===== src/rtl/ss_pkg.sv =====
// Shared definitions for the seven-segment digit driver.
// Holds the active-low segment patterns, the all-off output levels and the
// scan FSM state encoding.
// Segment bit order is g..a: bit 6 = g, bit 0 = a. A 0 bit lights a segment.
package ss_pkg;

    localparam logic [6:0] SEG_0 = 7'b1000000;
    localparam logic [6:0] SEG_1 = 7'b1111001;
    localparam logic [6:0] SEG_2 = 7'b0100100;
    localparam logic [6:0] SEG_3 = 7'b0110000;
    localparam logic [6:0] SEG_4 = 7'b0011001;
    localparam logic [6:0] SEG_5 = 7'b0010010;
    localparam logic [6:0] SEG_6 = 7'b0000010;
    localparam logic [6:0] SEG_7 = 7'b1111000;
    localparam logic [6:0] SEG_8 = 7'b0000000;
    localparam logic [6:0] SEG_9 = 7'b0010000;
    localparam logic [6:0] SEG_A = 7'b0001000;
    localparam logic [6:0] SEG_B = 7'b0000011;
    localparam logic [6:0] SEG_C = 7'b1000110;
    localparam logic [6:0] SEG_D = 7'b0100001;
    localparam logic [6:0] SEG_E = 7'b0000110;
    localparam logic [6:0] SEG_F = 7'b0001110;

    localparam logic [6:0] SEG_OFF = 7'h7F;
    localparam logic [7:0] AN_OFF  = 8'hFF;

    typedef enum logic {
        ST_SHOW  = 1'b0,
        ST_BLANK = 1'b1
    } state_t;

endpackage


===== src/rtl/ss_hex_decoder.sv =====
// Combinational hex-to-seven-segment decoder.
// Ports:
//   nibble  in  4  hex digit 0..F
//   pattern out 7  active-low segment pattern, bit order g..a
module ss_hex_decoder
    import ss_pkg::*;
(
    input  logic [3:0] nibble,
    output logic [6:0] pattern
);

    always_comb begin
        pattern = SEG_OFF;
        unique case (nibble)
            4'h0: pattern = SEG_0;
            4'h1: pattern = SEG_1;
            4'h2: pattern = SEG_2;
            4'h3: pattern = SEG_3;
            4'h4: pattern = SEG_4;
            4'h5: pattern = SEG_5;
            4'h6: pattern = SEG_6;
            4'h7: pattern = SEG_7;
            4'h8: pattern = SEG_8;
            4'h9: pattern = SEG_9;
            4'hA: pattern = SEG_A;
            4'hB: pattern = SEG_B;
            4'hC: pattern = SEG_C;
            4'hD: pattern = SEG_D;
            4'hE: pattern = SEG_E;
            4'hF: pattern = SEG_F;
        endcase
    end

endmodule


===== src/rtl/ss_digit_driver.sv =====
// Seven-segment digit driver: consumes the scan counter's digit select and
// drives 8 common anodes, 7 segments and the decimal point (all active-low).
// A double-buffered display value is swapped only at the 7->0 wrap, each
// select change inserts an all-off blanking interval, and optional
// leading-zero suppression dims high-order zero digits.
// Ports:
//   clk, rst    clock, asynchronous active-high reset
//   sel         digit select, 0 = rightmost
//   value       eight hex nibbles, nibble k on digit k
//   dp_in       decimal point request per digit
//   dig_en      per-digit enable
//   zs_en       leading-zero suppression enable (live)
//   load        strobe capturing value/dp_in/dig_en into the pending buffer
//   an, seg, dp active-low outputs
//   frame_tick  one-cycle pulse when the active buffer updates
module ss_digit_driver
    import ss_pkg::*;
#(
    parameter int unsigned BLANK_CYCLES = 200,
    parameter int unsigned CNT_W        = 8
) (
    input  logic        clk,
    input  logic        rst,
    input  logic [2:0]  sel,
    input  logic [31:0] value,
    input  logic [7:0]  dp_in,
    input  logic [7:0]  dig_en,
    input  logic        zs_en,
    input  logic        load,
    output logic [7:0]  an,
    output logic [6:0]  seg,
    output logic        dp,
    output logic        frame_tick
);

    state_t state, state_d;
    logic [CNT_W-1:0] cnt, cnt_d;
    logic [2:0]  sel_q;

    logic [31:0] pend_value, pend_value_d, act_value, act_value_d;
    logic [7:0]  pend_dp, pend_dp_d, act_dp, act_dp_d;
    logic [7:0]  pend_en, pend_en_d, act_en, act_en_d;
    logic        pend_valid, pend_valid_d;
    logic        tick_d;

    logic        change, wrap, show, suppressed, lit;
    logic [3:0]  nibble;
    logic [6:0]  pattern;
    logic [7:0]  an_d;
    logic [6:0]  seg_d;
    logic        dp_d;

    assign change = (sel != sel_q);
    assign wrap   = (sel_q == 3'd7) && (sel == 3'd0);

    // Double buffer: a load coincident with the wrap bypasses pending.
    always_comb begin
        pend_value_d = pend_value;
        pend_dp_d    = pend_dp;
        pend_en_d    = pend_en;
        pend_valid_d = pend_valid;
        act_value_d  = act_value;
        act_dp_d     = act_dp;
        act_en_d     = act_en;
        tick_d       = 1'b0;
        if (wrap && load) begin
            act_value_d  = value;
            act_dp_d     = dp_in;
            act_en_d     = dig_en;
            pend_valid_d = 1'b0;
            tick_d       = 1'b1;
        end else if (wrap && pend_valid) begin
            act_value_d  = pend_value;
            act_dp_d     = pend_dp;
            act_en_d     = pend_en;
            pend_valid_d = 1'b0;
            tick_d       = 1'b1;
        end else if (load) begin
            pend_value_d = value;
            pend_dp_d    = dp_in;
            pend_en_d    = dig_en;
            pend_valid_d = 1'b1;
        end
    end

    // Digit content is taken from sel (equal to sel_q except on a change
    // with no blanking) and from the post-swap buffer, so the first digit of
    // a new frame already shows the new value.
    always_comb begin
        nibble = '0;
        for (int unsigned k = 0; k < 8; k++) begin
            if (sel == 3'(k)) nibble = act_value_d[4*k +: 4];
        end
    end

    assign suppressed = zs_en && (sel != 3'd0) && ((act_value_d >> {sel, 2'b00}) == '0);
    assign lit        = act_en_d[sel] && !suppressed;

    ss_hex_decoder u_dec (
        .nibble  (nibble),
        .pattern (pattern)
    );

    // Next state and registered-output values.
    always_comb begin
        state_d = state;
        cnt_d   = cnt;
        show    = 1'b0;
        if (change) begin
            if (BLANK_CYCLES == 0) begin
                state_d = ST_SHOW;
                show    = 1'b1;
            end else begin
                state_d = ST_BLANK;
                cnt_d   = CNT_W'(BLANK_CYCLES);
            end
        end else begin
            unique case (state)
                ST_SHOW: show = 1'b1;
                ST_BLANK: begin
                    if (cnt <= CNT_W'(1)) begin
                        state_d = ST_SHOW;
                        cnt_d   = '0;
                        show    = 1'b1;
                    end else begin
                        cnt_d = cnt - CNT_W'(1);
                    end
                end
            endcase
        end

        an_d  = AN_OFF;
        seg_d = SEG_OFF;
        dp_d  = 1'b1;
        if (show && lit) begin
            an_d  = ~(8'b1 << sel);
            seg_d = pattern;
            dp_d  = ~act_dp_d[sel];
        end
    end

    always_ff @(posedge clk or posedge rst) begin
        if (rst) begin
            state <= ST_SHOW;
            cnt   <= '0;
            sel_q <= '0;
        end else begin
            state <= state_d;
            cnt   <= cnt_d;
            sel_q <= sel;
        end
    end

    always_ff @(posedge clk or posedge rst) begin
        if (rst) begin
            pend_value <= '0;
            pend_dp    <= '0;
            pend_en    <= '0;
            pend_valid <= 1'b0;
            act_value  <= '0;
            act_dp     <= '0;
            act_en     <= '0;
            frame_tick <= 1'b0;
        end else begin
            pend_value <= pend_value_d;
            pend_dp    <= pend_dp_d;
            pend_en    <= pend_en_d;
            pend_valid <= pend_valid_d;
            act_value  <= act_value_d;
            act_dp     <= act_dp_d;
            act_en     <= act_en_d;
            frame_tick <= tick_d;
        end
    end

    always_ff @(posedge clk or posedge rst) begin
        if (rst) begin
            an  <= AN_OFF;
            seg <= SEG_OFF;
            dp  <= 1'b1;
        end else begin
            an  <= an_d;
            seg <= seg_d;
            dp  <= dp_d;
        end
    end

endmodule

===== config.mk =====
export PLATFORM = asap7
export DESIGN_NAME = ss_digit_driver
export DESIGN_NICKNAME = d
export VERILOG_FILES = /design/src/rtl/ss_pkg.sv /design/src/rtl/ss_hex_decoder.sv /design/src/rtl/ss_digit_driver.sv
export SDC_FILE = /design/constraint.sdc
export NUM_CORES = 1
export LEC_CHECK = 0
export BUFFER_PORTS_ARGS = -buffer_cell BUFx2_ASAP7_75t_R
export CAP_MARGIN = 40
export CORE_MARGIN = 1.2
export CORE_UTILIZATION = 50
export CORNER = WC
export DETAILED_ROUTE_END_ITERATION = 10
export PLACE_DENSITY = 0.71
export SETUP_SLACK_MARGIN = 5.0
export SLEW_MARGIN = 20
export SYNTH_ARGS = -nofsm -noshare
export SYNTH_HDL_FRONTEND = slang
export SYNTH_HIERARCHICAL = 1
export SYNTH_MINIMUM_KEEP_SIZE = 0
export SYNTH_SLANG_ARGS = --single-unit
export TNS_END_PERCENT = 20

===== constraint.sdc =====
# times in ps, capacitances in fF
create_clock -name clk -period 1160 [get_ports clk]
set_clock_uncertainty 10 [all_clocks]
set_input_delay 58 -clock clk [delete_from_list [all_inputs] [get_ports clk]]
set_output_delay 58 -clock clk [all_outputs]
set_load 2 [all_outputs]

Word-level counts from Yosys, hierarchy flattened
Memories as Yosys holds them, arrays and structs flattened.
Cells that the tools add are included.
{"block": "totals", "in_bits": 55, "word_cells": 83, "mem_bits_ro": 112, "memories": 1, "output_inout_bits": 17, "register_bits": 126}
{"block": "op_classes", "eq_ne": 9, "magnitude_cmp": 2, "add_sub_neg": 1, "n_reduce_logical": 14, "bitwise_logic": 5, "n_mux": 35, "n_shift": 2}
{"name": "(no name shown)", "depth": 16, "word_bits": 7, "read_ports": 1, "rd_ports_with_merged_regs": 0, "write_ports": 0, "line": "ss_hex_decoder.sv:14", "text": "unique case (nibble)"}
{"operator": "32-bit 2-to-1 mux", "count": 2}
{"operator": "8-bit 2-to-1 mux", "count": 8}
{"operator": "32-bit logical NOT", "count": 1}
{"operator": "4-bit 2-to-1 mux", "count": 8}
{"operator": "32-bit by 5-bit >> shifter with 32-bit output", "count": 1}
{"operator": "3-bit == test (second input constant)", "count": 5}
{"operator": "1-bit 2-to-1 mux", "count": 13}
{"operator": "8-bit by 1-bit <= comparator with 1-bit output (second input constant)", "count": 1}
{"operator": "8-bit inverter", "count": 1}
{"operator": "1-bit by 3-bit left shift with 8-bit output (first input constant)", "count": 1}
{"operator": "8-bit by 1-bit subtractor with 8-bit output (second input constant)", "count": 1}
{"operator": "1-bit logical AND", "count": 7}
{"operator": "7-bit 2-to-1 mux", "count": 1}
{"operator": "1-bit binary-select mux with 3-bit select", "count": 2}
{"operator": "3-bit by 2-bit == test with 1-bit output (second input constant)", "count": 2}
{"operator": "3-bit nonzero test", "count": 2}
{"operator": "3-bit by 4-bit < comparator with 1-bit output (second input constant)", "count": 1}
{"operator": "1-bit inverter", "count": 4}
{"operator": "3-bit by 1-bit == test with 1-bit output (second input constant)", "count": 1}
{"operator": "3-bit logical NOT", "count": 1}
{"operator": "3-bit inequality test", "count": 1}
{"operator": "3-bit AND reduction", "count": 1}
{"operator": "1-bit case mux with 2 select lines", "count": 1}
{"operator": "2-bit nonzero test", "count": 1}
{"operator": "1-bit logical NOT", "count": 1}

Longest topological paths before layout
Gate-level depths: netlist of the first run.
An unclocked memory read counts as a cell.
{"block": "logic_depth", "depth_word": 15, "mapped_depth": 17, "depth_no_buf": 12}

Cells and area by module
Netlist of the first run, hierarchy kept.
{"module": "ss_digit_driver", "area_each_um2": 95.382, "cells_per_inst": 625, "instances": 1, "seq_area_each_um2": 47.764}
{"module": "ss_hex_decoder", "area_each_um2": 3.762, "cells_per_inst": 36, "instances": 1, "seq_area_each_um2": 0.000}

Worst setup path after synthesis of the first run
OpenSTA, ideal clock, no wires.
{"block": "synth_path", "path_type": "flip-flop to flip-flop", "from": "register sel_q[2]", "to": "register seg[0]", "path_stages_with_launch": 15, "setup_time_ps": 33.6, "t_arrival_ps": 653.6, "required_time_ps": 1116.4, "synth_period_minus_slack_ps": 697.2, "path_slack_ps": 462.8, "n_path_buf": 3, "cell_sequence": "DFFASRHQNx1 -> OR4x1 -> OR3x1 -> BUFx2 -> AO32x1 -> BUFx2 -> AO21x1 -> AO221x1 -> OA21x2 -> BUFx6f -> INVx2 -> AND2x2 -> AND3x1 -> OR3x1 -> OR2x2"}
{"block": "synth_between", "elab_cells_between_ends": 28, "cone_classes": "eq/ne (2); shift (1); mux (16); reduce/logical (8); memory (1)"}
{"element": "start, declared", "line": "ss_digit_driver.sv:38", "text": "logic [2:0] sel_q;"}
{"element": "start signal, assigned", "line": "ss_digit_driver.sv:150", "text": "sel_q <= sel;"}
{"element": "3-bit == test *", "line": "ss_digit_driver.sv:54", "text": "assign wrap = (sel_q == 3'd7) && (sel == 3'd0);"}
{"element": "1-bit logical AND *", "line": "ss_digit_driver.sv:54"}
{"element": "1-bit logical AND", "line": "ss_digit_driver.sv:72", "text": "end else if (wrap && pend_valid) begin"}
{"element": "32-bit 2-to-1 mux", "line": "ss_digit_driver.sv:72"}
{"element": "32-bit 2-to-1 mux *", "line": "ss_digit_driver.sv:66", "text": "if (wrap && load) begin"}
{"element": "net act_value_d[29]", "line": "ss_digit_driver.sv:40", "text": "logic [31:0] pend_value, pend_value_d, act_value, act_value_d;"}
{"element": "4-bit 2-to-1 mux *", "line": "ss_digit_driver.sv:92", "text": "if (sel == 3'(k)) nibble = act_value_d[4*k +: 4];"}
{"element": "net nibble[1]", "line": "ss_digit_driver.sv:47", "text": "logic [3:0] nibble;"}
{"element": "memory 16 x 7 bit *"}
{"element": "net pattern[0]", "line": "ss_digit_driver.sv:48", "text": "logic [6:0] pattern;"}
{"element": "7-bit 2-to-1 mux *", "line": "ss_digit_driver.sv:135", "text": "if (show && lit) begin"}
{"element": "net seg_d[0]", "line": "ss_digit_driver.sv:50", "text": "logic [6:0] seg_d;"}
{"element": "end signal, assigned", "line": "ss_digit_driver.sv:183", "text": "seg <= seg_d;"}
{"element": "end, declared", "line": "ss_digit_driver.sv:31", "text": "output logic [6:0] seg,"}
Mark *: on every way through the listed nets, which the timed path passes. The rest lies on a longest branch. The select of a mux whose other input is x is not followed.
A chain may end at the register's enable or synchronous reset.

Worst setup path in the final report of the first run
{"block": "layout_path", "from": "register sel_q[1]", "to": "register seg[3]"}
{"block": "layout_between", "elab_cells_between_ends": 28, "cone_classes": "eq/ne (2); shift (1); mux (16); reduce/logical (8); memory (1)"}
{"element": "3-bit == test *", "line": "ss_digit_driver.sv:54"}
{"element": "1-bit logical AND *", "line": "ss_digit_driver.sv:54"}
{"element": "1-bit logical AND", "line": "ss_digit_driver.sv:72"}
{"element": "32-bit 2-to-1 mux", "line": "ss_digit_driver.sv:72"}
{"element": "32-bit 2-to-1 mux *", "line": "ss_digit_driver.sv:66"}
{"element": "net act_value_d[22]", "line": "ss_digit_driver.sv:40"}
{"element": "4-bit 2-to-1 mux * (3 in a row)", "line": "ss_digit_driver.sv:92"}
{"element": "net nibble[2]", "line": "ss_digit_driver.sv:47"}
{"element": "memory 16 x 7 bit *"}
{"element": "net pattern[3]", "line": "ss_digit_driver.sv:48"}
{"element": "7-bit 2-to-1 mux *", "line": "ss_digit_driver.sv:135"}
{"element": "net seg_d[3]", "line": "ss_digit_driver.sv:50"}
Marks and branches as above.

==> results of run 1 <==
==> Yosys cell counts (all sizes together), types with 4 or more instances <==
library cell,instances,share of area [%]
AO22,37,4.9
NAND2,61,5.4
AND4,10,1.0
OR4,8,0.82
OR2,16,1.4
OA211,9,1.1
AO32,15,1.8
AOI22,32,4.7
AND2,13,1.1
AO31,5,1.2
OR3,19,1.7
NOR2,11,0.97
INV,88,4.1
BUF,54,5.1
AND5,4,0.47
AOI21,6,0.71
AND3,15,1.3
AO21,47,4.2
DFFASRHQN,126,48
AO221,5,0.74
OA21,57,5.9
OAI22,4,0.59
OAI21,9,1.1
==> per-stage QoR <==
step / setup slack (ps) / total power [mW] / cells / cell area (sq um) / hold slack, ps
after CTS: 301 / 0.279 / 1050 / 121 / 0.899
after floorplan: 284 / 0.162 / 786 / 105 / 29.1
final: 296 / 0.279 / 1053 / 122 / 8.05
after global routing: 272 / 0.287 / 1053 / 122 / 2.34
after global placement: 304 / 0.166 / 911 / 108 / 71.9
after detailed placement: 282 / 0.167 / 913 / 109 / 71.3
==> worst max-delay path: cells and delay by family, from the launching register on <==
family	cells	cell delay, ps
AO/OA/AOI/OAI	3	168
buffers and inverters	2	141
flip-flops	1	108
AND/OR/NAND/NOR	8	379
==> cells by family (layout without fill, tap and decap cells) <==
| group | after synthesis | in the layout |
|---|---|---|
| AO/OA/AOI/OAI | 231 | 231 |
| buffers and inverters | 142 | 307 |
| other | 1 | 126 |
| adder cells (fa/ha/maj) | 1 | 1 |
| flip-flops | 126 | 126 |
| XOR/XNOR | 3 | 3 |
| AND/OR/NAND/NOR | 157 | 157 |
==> routing by layer <==
layer	share of wire, %	track usage [%]	up-vias
M4	11	3.46	66
M1	-	-	2728
M2	37	21.7	4078
M5	2.5	2.26	0
M3	50	18.9	480
M6	0	0	0
M7	0	0	-
==> layout make-up <==
cell class,instances,area share (%)
flip-flops and latches,126,39.1
clock buffers,22,3.57
inverters,88,3.34
clock inverters,10,0.740
well taps,102,2.43
repair buffers,187,11.7
tie cells,126,4.51
multi-input cells,392,34.6
==> power breakdown <==
group	leakage (nW)	switching [mW]	internal (mW)
sequential	346	0.00656	0.104
combinational	682	0.0305	0.0292
clock	105	0.0430	0.0645
total	1130	0.0801	0.198
==> layout by cell type, fill, tap and decap left out, types with 5 or more instances in the layout <==
cell / count
AO22x1_ASAP7_75t_R: 37
AND4x1_ASAP7_75t_R: 9
AOI21x1_ASAP7_75t_R: 6
INVx1_ASAP7_75t_R: 83
OA211x2_ASAP7_75t_R: 9
AO21x1_ASAP7_75t_R: 46
OAI21x1_ASAP7_75t_R: 9
AOI22x1_ASAP7_75t_R: 32
AO221x1_ASAP7_75t_R: 5
TIEHIx1_ASAP7_75t_R: 126
OA21x2_ASAP7_75t_R: 57
AO31x2_ASAP7_75t_R: 5
OR2x2_ASAP7_75t_R: 16
OR4x1_ASAP7_75t_R: 8
AND2x2_ASAP7_75t_R: 13
AND3x1_ASAP7_75t_R: 15
AO32x1_ASAP7_75t_R: 15
NOR2x1_ASAP7_75t_R: 11
BUFx2_ASAP7_75t_R: 180
OR3x1_ASAP7_75t_R: 17
NAND2x1_ASAP7_75t_R: 61
BUFx10_ASAP7_75t_R: 20
DFFASRHQNx1_ASAP7_75t_R: 126
INVx4_ASAP7_75t_R: 6
==> flip-flops by register name, summed over array words and instances (netlist names) <==
| name | cells |
|---|---|
| dp | 1 |
| an | 8 |
| act_value | 32 |
| cnt | 8 |
| sel_q | 3 |
| state | 1 |
| seg | 7 |
| pend_en | 8 |
| pend_dp | 8 |
| act_en | 8 |
| frame_tick | 1 |
| act_dp | 8 |
| pend_value | 32 |
| pend_valid | 1 |
==> how the worst min path moves through the flow <==
stage,startpoint,endpoint,slack [ps]
2_1_floorplan,sel[0],sel_q[0]$_DFF_PP0_,29
3_3_place_gp,act_en[3]$_DFF_PP0_,act_en[3]$_DFF_PP0_,72
3_5_place_dp,act_value[16]$_DFF_PP0_,act_value[16]$_DFF_PP0_,71
4_1_cts,dig_en[5],act_en[5]$_DFF_PP0_,0.9
5_1_grt,dig_en[5],act_en[5]$_DFF_PP0_,2
6_report,dig_en[2],act_en[2]$_DFF_PP0_,8
==> results by group, run 1 <==
CTS
  • Post-CTS Setup Inserts: 0
  • Maximum number of buffers from clock root to sink: 2
  • Resized Gates After CTS: 0
  • Hold-fix buffers at CTS: 105
  • Number of sinks driven by the clock tree: 126
  • Total number of H-tree levels: 4
  • CTS tree: built
  • Clock tree root buffer cell: BUFx4_ASAP7_75t_R
  • TritonCTS buffer count: 17
  • Skew-Pair Late Insertion Delay: 124 ps
  • Clock slew at the register clock pins of the worst setup and hold paths: 22 ps

Power and ir drop
  • Worst VDD drop: 865 uV
  • Static Leak: 1130 nW
  • Power density over the cells: 2280 nW/um^2

Timing
  • Post-Route Setup TNS: 0 ps
  • Fmax: 1160 MHz
  • Time the worst path needs with I/O delays and setup: 864 ps
  • Unrepaired setup endpoints after global routing: false
  • Max-slew violations: 0
  • Relative max-transition margin: 22.8%
  • Final hold violations: 0
  • Setup-failing EPs final: 0
  • Share of the clock period used by the worst path: 74.5%
  • Slew of the pin with the lowest slew margin: 247 ps

Setup path
  • Critical R2R Capture: seg[3]$_DFF_PP1_
  • CP Class: flop to flop
  • Worst r2r src: sel_q[1]$_DFF_PP0_
  • Source of the critical timing path: sel_q[1]$_DFF_PP0_
  • Largest stage delay on the critical path: 130 ps
  • Worst setup path end: seg[3]$_DFF_PP1_
  • CP cell instances: OR4x1, NOR2x1, BUFx3, AOI22x1, OR2x2, OA211x2, OR3x1, OA21x2, INVx8, AND4x1, OR2x2, OR3x2, OR2x2
  • Slack of the worst reg-to-reg path: 296 ps
  • Critical Path Most Common Cell: OR2x2_ASAP7_75t_R
  • Critical Path End Type: flop
  • Req. time, crit path: 1240 ps
  • Worst R2R Path Depth: 13
  • WP data arrival: 944 ps
  • Startpoint kind of the worst setup timing path: flop
  • Crit-path max FO: 47
  • Slowest stage cell on the critical path: OR4x1_ASAP7_75t_R

Drt
  • Avg Vias per Cell: 6.98
  • M2 Routed Length: 750 microns
  • 1st-pass router iterations: 4
  • Detailed Route WL: 2030 microns
  • Residual antenna-violating net count after detailed routing: 0
  • Residual DRC count: 0
  • Total length of routed M4 wires: 217 microns
  • Vias after detailed routing: 7352
  • Violation count after the first detailed-route iteration: 256
  • Wire length on M3: 1010 microns
  • Post-detailed-route wirelength per cell: 1.93 microns

Logic synthesis
  • Compound-cell area share of the yosys netlist: 27.7%
  • Cell count after synthesis: 661
  • Sequential share of the synthesized area: 48.2%
  • Distinct cell type count of the synthesized netlist: 41
  • Area share of and/or/nand/nor cells after synthesis: 14.3%
  • Post-synthesis adder-cell area fraction: 0.132%
  • YS warnings: 33
  • Per-instance average area after synthesis: 0.150 sq um
  • Main combinational cell family by area after synthesis: compound AO/OA/AOI/OAI gates
  • Share of the synthesized netlist area taken by xor and xnor gates: 0.485%
  • Seq cells post-synth: 126
  • Netlist area before placement: 99.1 sq um
  • Async S/R FF share, synth: 100%
  • Most instantiated flip-flop cell in the synthesis netlist: DFFASRHQNx1_ASAP7_75t_R

Floorplan
  • Die area: 272 sq um
  • Rows: 51
  • Placeable core region: 193 sq um
  • Initial standard-cell utilization of the core: 51.5%
  • Chip Height: 16.5 microns
  • Horizontal extent of the die: 16.5 microns
  • Number of ports placed on the die boundary: 72

Placement
  • GP Congestion: 0.559
  • DP HPWL: 1390 microns
  • Number of I/O port buffers: 71

Outcome
  • Run status: finished clean

Finish
  • Core utilization of the finished layout: 63.4%
  • Proportion of layout cells with a drive suffix above 1: 35.3%
  • Antenna fix cells: 0
  • Sequential cell area: 47.8 sq um
  • Area growth from synthesis to layout: 23.2%
  • Area of combinational cells with multiple inputs: 42.3 sq um
  • Layout Nets: 993
  • Total of fill cells in the finished design: 933

Worst hold path
  • Type of the most critical hold path: input pin to flop
  • Cell depth of the worst hold path: 4

Global route
  • Wire length of the first global-routing pass: 3350 microns
  • Aggregate global routing overflow: 0
  • Maximum number of pins on one net before global-route repair: 83
  • GRT Util Overall: 9.44%
  • Via count of the first global-routing pass: 6961

Job
  • Number of violations of the max-capacitance limit: 0
Power figures use the tool's default switching activity.
==> inputs of run 2 (changes only) <==
Settings changed: PLACE_DENSITY 0.71 to 0.73.
Clock period 1160 ps to 775 ps, I/O delays scaled along.
==> run 2 against run 1 <==
  * Sequential power increased by 50%
  * Combinational power increased by 59%
  * Maximum frequency increased by 15%
  * Non-clock buffer count increased by 66
  * Register-to-register slack got worse by 270 ps
  * Critical path depth unchanged
  * Die area unchanged
  * Critical path type unchanged
  * Critical endpoint unchanged
  * Largest cell class unchanged
  * Largest power group unchanged
==> results by group, run 2 (synthesis results as in run 1) <==
Drt
  • Avg Vias per Cell: 6.70 (was 6.98)
  • 1st-pass router iterations: 4 (unchanged)
  • Detailed Route WL: 2110 microns (was 2030 microns)
  • Violation count after the first detailed-route iteration: 172 (was 256)
  • Wire length on M3: 1080 microns (was 1010 microns)
  • Residual DRC count: 0 (unchanged)
  • M2 Routed Length: 761 microns (was 750 microns)
  • Vias after detailed routing: 7487 (was 7352)
  • Residual antenna-violating net count after detailed routing: 0 (unchanged)
  • Total length of routed M4 wires: 213 microns (was 217 microns)
  • Post-detailed-route wirelength per cell: 1.88 microns (was 1.93 microns)

CTS
  • Number of sinks driven by the clock tree: 126 (unchanged)
  • CTS tree: built (unchanged)
  • Clock tree root buffer cell: BUFx4_ASAP7_75t_R (unchanged)
  • Hold-fix buffers at CTS: 160 (was 105)
  • Total number of H-tree levels: 4 (unchanged)
  • TritonCTS buffer count: 17 (unchanged)
  • Clock slew at the register clock pins of the worst setup and hold paths: 21 ps (was 22 ps)
  • Maximum number of buffers from clock root to sink: 2 (unchanged)
  • Post-CTS Setup Inserts: 0 (unchanged)
  • Resized Gates After CTS: 0 (unchanged)
  • Skew-Pair Late Insertion Delay: 122 ps (was 124 ps)

Timing
  • Fmax: 1330 MHz (was 1160 MHz)
  • Setup-failing EPs final: 0 (unchanged)
  • Post-Route Setup TNS: 0 ps (unchanged)
  • Slew of the pin with the lowest slew margin: 212 ps (was 247 ps)
  • Relative max-transition margin: 33.8% (was 22.8%)
  • Max-slew violations: 0 (unchanged)
  • Time the worst path needs with I/O delays and setup: 751 ps (was 864 ps)
  • Unrepaired setup endpoints after global routing: false (unchanged)
  • Share of the clock period used by the worst path: 96.9% (was 74.5%)
  • Final hold violations: 0 (unchanged)

Finish
  • Post-route cell area: 126 sq um (was 122 sq um)
  • Most common library cell in the layout ignoring fill and taps: BUFx2_ASAP7_75t_R (unchanged)
  • Largest registers ranked by flip-flop count: act_value x32, pend_value x32 (unchanged)
  • Total of fill cells in the finished design: 962 (was 933)
  • Antenna fix cells: 0 (unchanged)
  • Area of combinational cells with multiple inputs: 42.3 sq um (unchanged)
  • Layout Nets: 1059 (was 993)
  • Top library cells by usage in the layout, fill and taps aside: BUFx2_ASAP7_75t_R, DFFASRHQNx1_ASAP7_75t_R, TIEHIx1_ASAP7_75t_R (unchanged)
  • Core utilization of the finished layout: 65.7% (was 63.4%)
  • Sequential cell area: 47.8 sq um (unchanged)
  • Area growth from synthesis to layout: 27.6% (was 23.2%)
  • Proportion of layout cells with a drive suffix above 1: 39.4% (was 35.3%)

Floorplan
  • Horizontal extent of the die: 16.5 microns (unchanged)
  • Initial standard-cell utilization of the core: 51.5% (unchanged)
  • Rows: 51 (unchanged)
  • Die area: 272 sq um (unchanged)
  • Placeable core region: 193 sq um (unchanged)
  • Chip Height: 16.5 microns (unchanged)
  • Number of ports placed on the die boundary: 72 (unchanged)

Power and ir drop
  • Overall power of the completed layout: 420 uW (was 279 uW)
  • Static Leak: 1190 nW (was 1130 nW)
  • Power density over the cells: 3320 nW/um^2 (was 2280 nW/um^2)
  • Worst VDD drop: 1660 uV (was 865 uV)

Setup path
  • CP Class: flop to flop (unchanged)
  • Critical Path End Type: flop (unchanged)
  • WP data arrival: 850 ps (was 944 ps)
  • Req. time, crit path: 874 ps (was 1240 ps)
  • Crit-path max FO: 14 (was 47)
  • Startpoint kind of the worst setup timing path: flop (unchanged)

Job
  • Number of violations of the max-capacitance limit: 0 (unchanged)

Worst hold path
  • Type of the most critical hold path: input pin to flop (unchanged)

Global route
  • Maximum number of pins on one net before global-route repair: 70 (was 83)
  • Wire length of the first global-routing pass: 3450 microns (was 3350 microns)
  • Aggregate global routing overflow: 0 (unchanged)
  • Via count of the first global-routing pass: 7141 (was 6961)
  • GRT Util Overall: 9.78% (was 9.44%)

Placement
  • Instance area after placement: 110 sq um (was 109 sq um)
  • DP HPWL: 1420 microns (was 1390 microns)
  • Number of I/O port buffers: 71 (unchanged)
  • GP Congestion: 0.586 (was 0.559)

Outcome
  • Run status: finished clean (unchanged)
run 2: layout make-up:
class / count / area share, %
clock buffer: 26 / 3.79
clock inverter: 4 / 0.231
inverter: 88 / 3.24
multi-input combinational: 392 / 33.4
sequential: 126 / 37.8
tap: 102 / 2.35
tie: 126 / 4.36
timing repair buffer: 253 / 14.9
run 2: path summary, 6_finish.rpt:
kind	slack [ps]	endpoint	cells after the start	start
max	24	seg[3]$_DFF_PP1_	13	sel_q[2]$_DFF_PP0_
min reg2reg	73	act_value[22]$_DFF_PP0_	1	act_value[22]$_DFF_PP0_
min in group asynchronous	12	cnt[2]$_DFFE_PP0P_	4	rst
min	4	act_value[26]$_DFF_PP0_	5	value[26]
max in group asynchronous	531	act_value[24]$_DFF_PP0_	5	rst
max reg2reg	24	seg[3]$_DFF_PP1_	13	sel_q[2]$_DFF_PP0_
run 2: critical path, stage by stage, from the launching register on:
cell and delay, ps:
DFFASRHQNx1_ASAP7_75t_R 108, OR4x1_ASAP7_75t_R 83, BUFx2_ASAP7_75t_R 64, OR2x2_ASAP7_75t_R 70, AO32x1_ASAP7_75t_R 68, AND2x2_ASAP7_75t_R 36
AO21x1_ASAP7_75t_R 37, AOI21x1_ASAP7_75t_R 20, OA21x2_ASAP7_75t_R 68, INVx8_ASAP7_75t_R 23, AND4x1_ASAP7_75t_R 28, OR2x2_ASAP7_75t_R 35
OR3x2_ASAP7_75t_R 49, OR2x2_ASAP7_75t_R 36
run 2: routing by layer:
layer / GRT usage [%] / vias up / share of wire, %
M3: 20.3 / 480 / 51
M7: 0 / - / 0
M6: 0 / 0 / 0
M1: - / 2858 / -
M4: 2.64 / 60 / 10
M5: 2.22 / 2 / 2.3
M2: 22.5 / 4087 / 36
run 2: stage by stage:
step / worst slack (ps) / instances / hold WS [ps]
global placement: 56.1 / 925 / 68.7
global route: 10.0 / 1117 / 0.307
floorplan: 77.8 / 786 / 9.89
detailed placement: 40.9 / 925 / 68.4
CTS: 33.9 / 1115 / 0.00212
finish: 24.1 / 1117 / 3.80
run 2: report_power, final:
part	total (mW)	internal (mW)	switching [mW]
Sequential	0.166	0.156	0.00999
Combinational	0.0960	0.0481	0.0472
Clock	0.158	0.0998	0.0576
Total	0.420	0.304	0.115
==> inputs of run 3 (changes only) <==
Settings changed: CTS_BUF_LIST from default to BUFx4_ASAP7_75t_R BUFx8_ASAP7_75t_R.
==> run 3 against run 2 <==
  * Register-to-register slack improved by 2 ps
  * Design area is 1.6% lower
  * Total power decreased by 6.6%
  * Hold slack improved by 1.4 ps
  * Die area stayed put
  * Sequential share of layout area grew 0.63 points
  * Core utilization down 1.1 points
  * Count of clock-buffer cells in the layout down 2
  * Non-clock buffer count is 19 lower
  * Via count is 1.3% lower
  * Critical path type unchanged
==> results by group, run 3 (synthesis results as in run 1) <==
Global route
  • GRT Util Overall: 9.43% (was 9.78%)
  • Aggregate global routing overflow: 0 (unchanged)
  • Maximum number of pins on one net before global-route repair: 70 (unchanged)
  • Wire length of the first global-routing pass: 3340 microns (was 3450 microns)
  • Via count of the first global-routing pass: 6840 (was 7141)

Placement
  • DP HPWL: 1420 microns (unchanged)
  • GP Congestion: 0.586 (unchanged)
  • Placed instance count: 925 (unchanged)
  • Number of I/O port buffers: 71 (unchanged)
  • Placement-stage worst setup slack: 40.9 ps (unchanged)

Floorplan
  • Initial standard-cell utilization of the core: 51.5% (unchanged)
  • Number of ports placed on the die boundary: 72 (unchanged)
  • Rows: 51 (unchanged)
  • Horizontal extent of the die: 16.5 microns (unchanged)
  • Placeable core region: 193 sq um (unchanged)
  • Chip Height: 16.5 microns (unchanged)
  • Die area: 272 sq um (unchanged)

Finish
  • Top library cells by usage in the layout, fill and taps aside: BUFx2_ASAP7_75t_R, DFFASRHQNx1_ASAP7_75t_R, TIEHIx1_ASAP7_75t_R (unchanged)
  • Area growth from synthesis to layout: 25.5% (was 27.6%)
  • Layout Nets: 1040 (was 1059)
  • Largest registers ranked by flip-flop count: act_value x32, pend_value x32 (unchanged)
  • Core utilization of the finished layout: 64.6% (was 65.7%)
  • Fin cells: 1098 (was 1117)
  • Most common library cell in the layout ignoring fill and taps: BUFx2_ASAP7_75t_R (unchanged)
  • Antenna fix cells: 0 (unchanged)
  • Proportion of layout cells with a drive suffix above 1: 38.3% (was 39.4%)

Timing
  • Setup-failing EPs final: 0 (unchanged)
  • Relative max-transition margin: 27.9% (was 33.8%)
  • Final hold violations: 0 (unchanged)
  • Unrepaired setup endpoints after global routing: false (unchanged)
  • Share of the clock period used by the worst path: 96.7% (was 96.9%)
  • Post-Route Setup TNS: 0 ps (unchanged)
  • Setup slack after layout: 25.7 ps (was 24.1 ps)
  • Max-slew violations: 0 (unchanged)
  • Final hold slack: 5.15 ps (was 3.80 ps)
  • Slew of the pin with the lowest slew margin: 231 ps (was 212 ps)
  • Time the worst path needs with I/O delays and setup: 749 ps (was 751 ps)
  • Fmax: 1330 MHz (about the same)

Drt
  • Post-detailed-route wirelength per cell: 1.89 microns (was 1.88 microns)
  • Vias after detailed routing: 7392 (was 7487)
  • 1st-pass router iterations: 3 (was 4)
  • Violation count after the first detailed-route iteration: 151 (was 172)
  • Residual DRC count: 0 (unchanged)
  • Detailed Route WL: 2080 microns (was 2110 microns)
  • Residual antenna-violating net count after detailed routing: 0 (unchanged)
  • Avg Vias per Cell: 6.73 (was 6.70)

CTS
  • CTS tree: built (unchanged)
  • TritonCTS buffer count: 17 (unchanged)
  • Maximum number of buffers from clock root to sink: 2 (unchanged)
  • Hold-fix buffers at CTS: 107 (was 160)
  • Number of sinks driven by the clock tree: 126 (unchanged)
  • Total number of H-tree levels: 4 (unchanged)
  • Clock tree root buffer cell: BUFx4_ASAP7_75t_R (unchanged)
  • Post-CTS Setup Inserts: 0 (unchanged)
  • Clock slew at the register clock pins of the worst setup and hold paths: 23 ps (was 21 ps)
  • Skew-Pair Late Insertion Delay: 114 ps (was 122 ps)
  • Resized Gates After CTS: 0 (unchanged)

Setup path
  • Slowest stage cell on the critical path: DFFASRHQNx1_ASAP7_75t_R (unchanged)
  • Critical Path Most Common Cell: OR2x2_ASAP7_75t_R (unchanged)
  • CP cell instances: OR4x1, BUFx2, OR2x2, AO32x1, AND2x2, AO21x1, AOI21x1, OA21x2, INVx8, AND4x1, OR2x2, OR3x2, OR2x2 (unchanged)
  • Critical Path End Type: flop (unchanged)
  • Buffers plus inverters on the worst setup path: 2 (unchanged)
  • Slack of the worst reg-to-reg path: 26 ps (was 24 ps)
  • Req. time, crit path: 867 ps (was 874 ps)
  • WP data arrival: 842 ps (was 850 ps)
  • Dominant delay contributor by cell family on the critical path: simple AND/OR/NAND/NOR gates (unchanged)
  • Largest stage delay on the critical path: 108 ps (about the same)
  • Crit-path max FO: 14 (unchanged)
  • CP Class: flop to flop (unchanged)
  • Startpoint kind of the worst setup timing path: flop (unchanged)

Worst hold path
  • Type of the most critical hold path: input pin to flop (unchanged)

Power and ir drop
  • Static Leak: 1150 nW (was 1190 nW)
  • Power density over the cells: 3150 nW/um^2 (was 3320 nW/um^2)
  • Worst VDD drop: 1440 uV (was 1660 uV)

Job
  • Number of violations of the max-capacitance limit: 0 (unchanged)

Outcome
  • Run status: finished clean (unchanged)
run 3: cell types whose count changed in the layout (fill, tap and decap cells not counted), sizes merged:
| cell | change |
|---|---|
| BUF | -21 |
| INV | +2 |
run 3: final cells by class:
cell class                 count  area, sq um
timing repair buffer         234         17.4
tie                          126         5.51
clock inverter                 6        0.408
sequential                   126         47.8
clock buffer                  24         3.98
multi-input combinational    392         42.3
inverter                      88         4.10
tap                          102         2.97
fill                         958         68.2
run 3: routing by layer:
layer	share of wire [%]	GRT usage [%]	wire length [microns]
M5	2.2	2.06	45
M4	10	2.81	213
M2	36	22.0	757
M6	0	0	0
M7	0	0	0
M3	51	19.2	1060
run 3: per-stage QoR:
step	power, mW	cell area (sq um)
2_1_floorplan	0.242	105
3_3_place_gp	0.248	110
3_5_place_dp	0.250	110
4_1_cts	0.390	122
5_1_grt	0.405	124
6_report	0.392	124
run 3: tightest hold or removal path, cell delays in order:
cell and delay, ps:
BUFx2_ASAP7_75t_R 23, BUFx2_ASAP7_75t_R 29, BUFx2_ASAP7_75t_R 28, OA21x2_ASAP7_75t_R 35
run 3: path summary, 6_finish.rpt:
path                                         endpoint                     from  cells after the start
hold reg to reg               act_value[22]$_DFF_PP0_  act_value[22]$_DFF_PP0_                      1
setup reg to reg                     seg[3]$_DFF_PP1_       sel_q[2]$_DFF_PP0_                     13
max in group asynchronous   pend_value[8]$_DFFE_PP0P_                      rst                      5
setup / recovery                     seg[3]$_DFF_PP1_       sel_q[2]$_DFF_PP0_                     13
hold / removal             pend_value[22]$_DFFE_PP0P_                value[22]                      4
min in group asynchronous          cnt[3]$_DFFE_PP0P_                      rst                      4
run 3: power by group:
part	total (mW)	switching (mW)	internal, mW
clock network	0.134	0.0547	0.0789
registers	0.166	0.00994	0.156
logic	0.0925	0.0462	0.0455
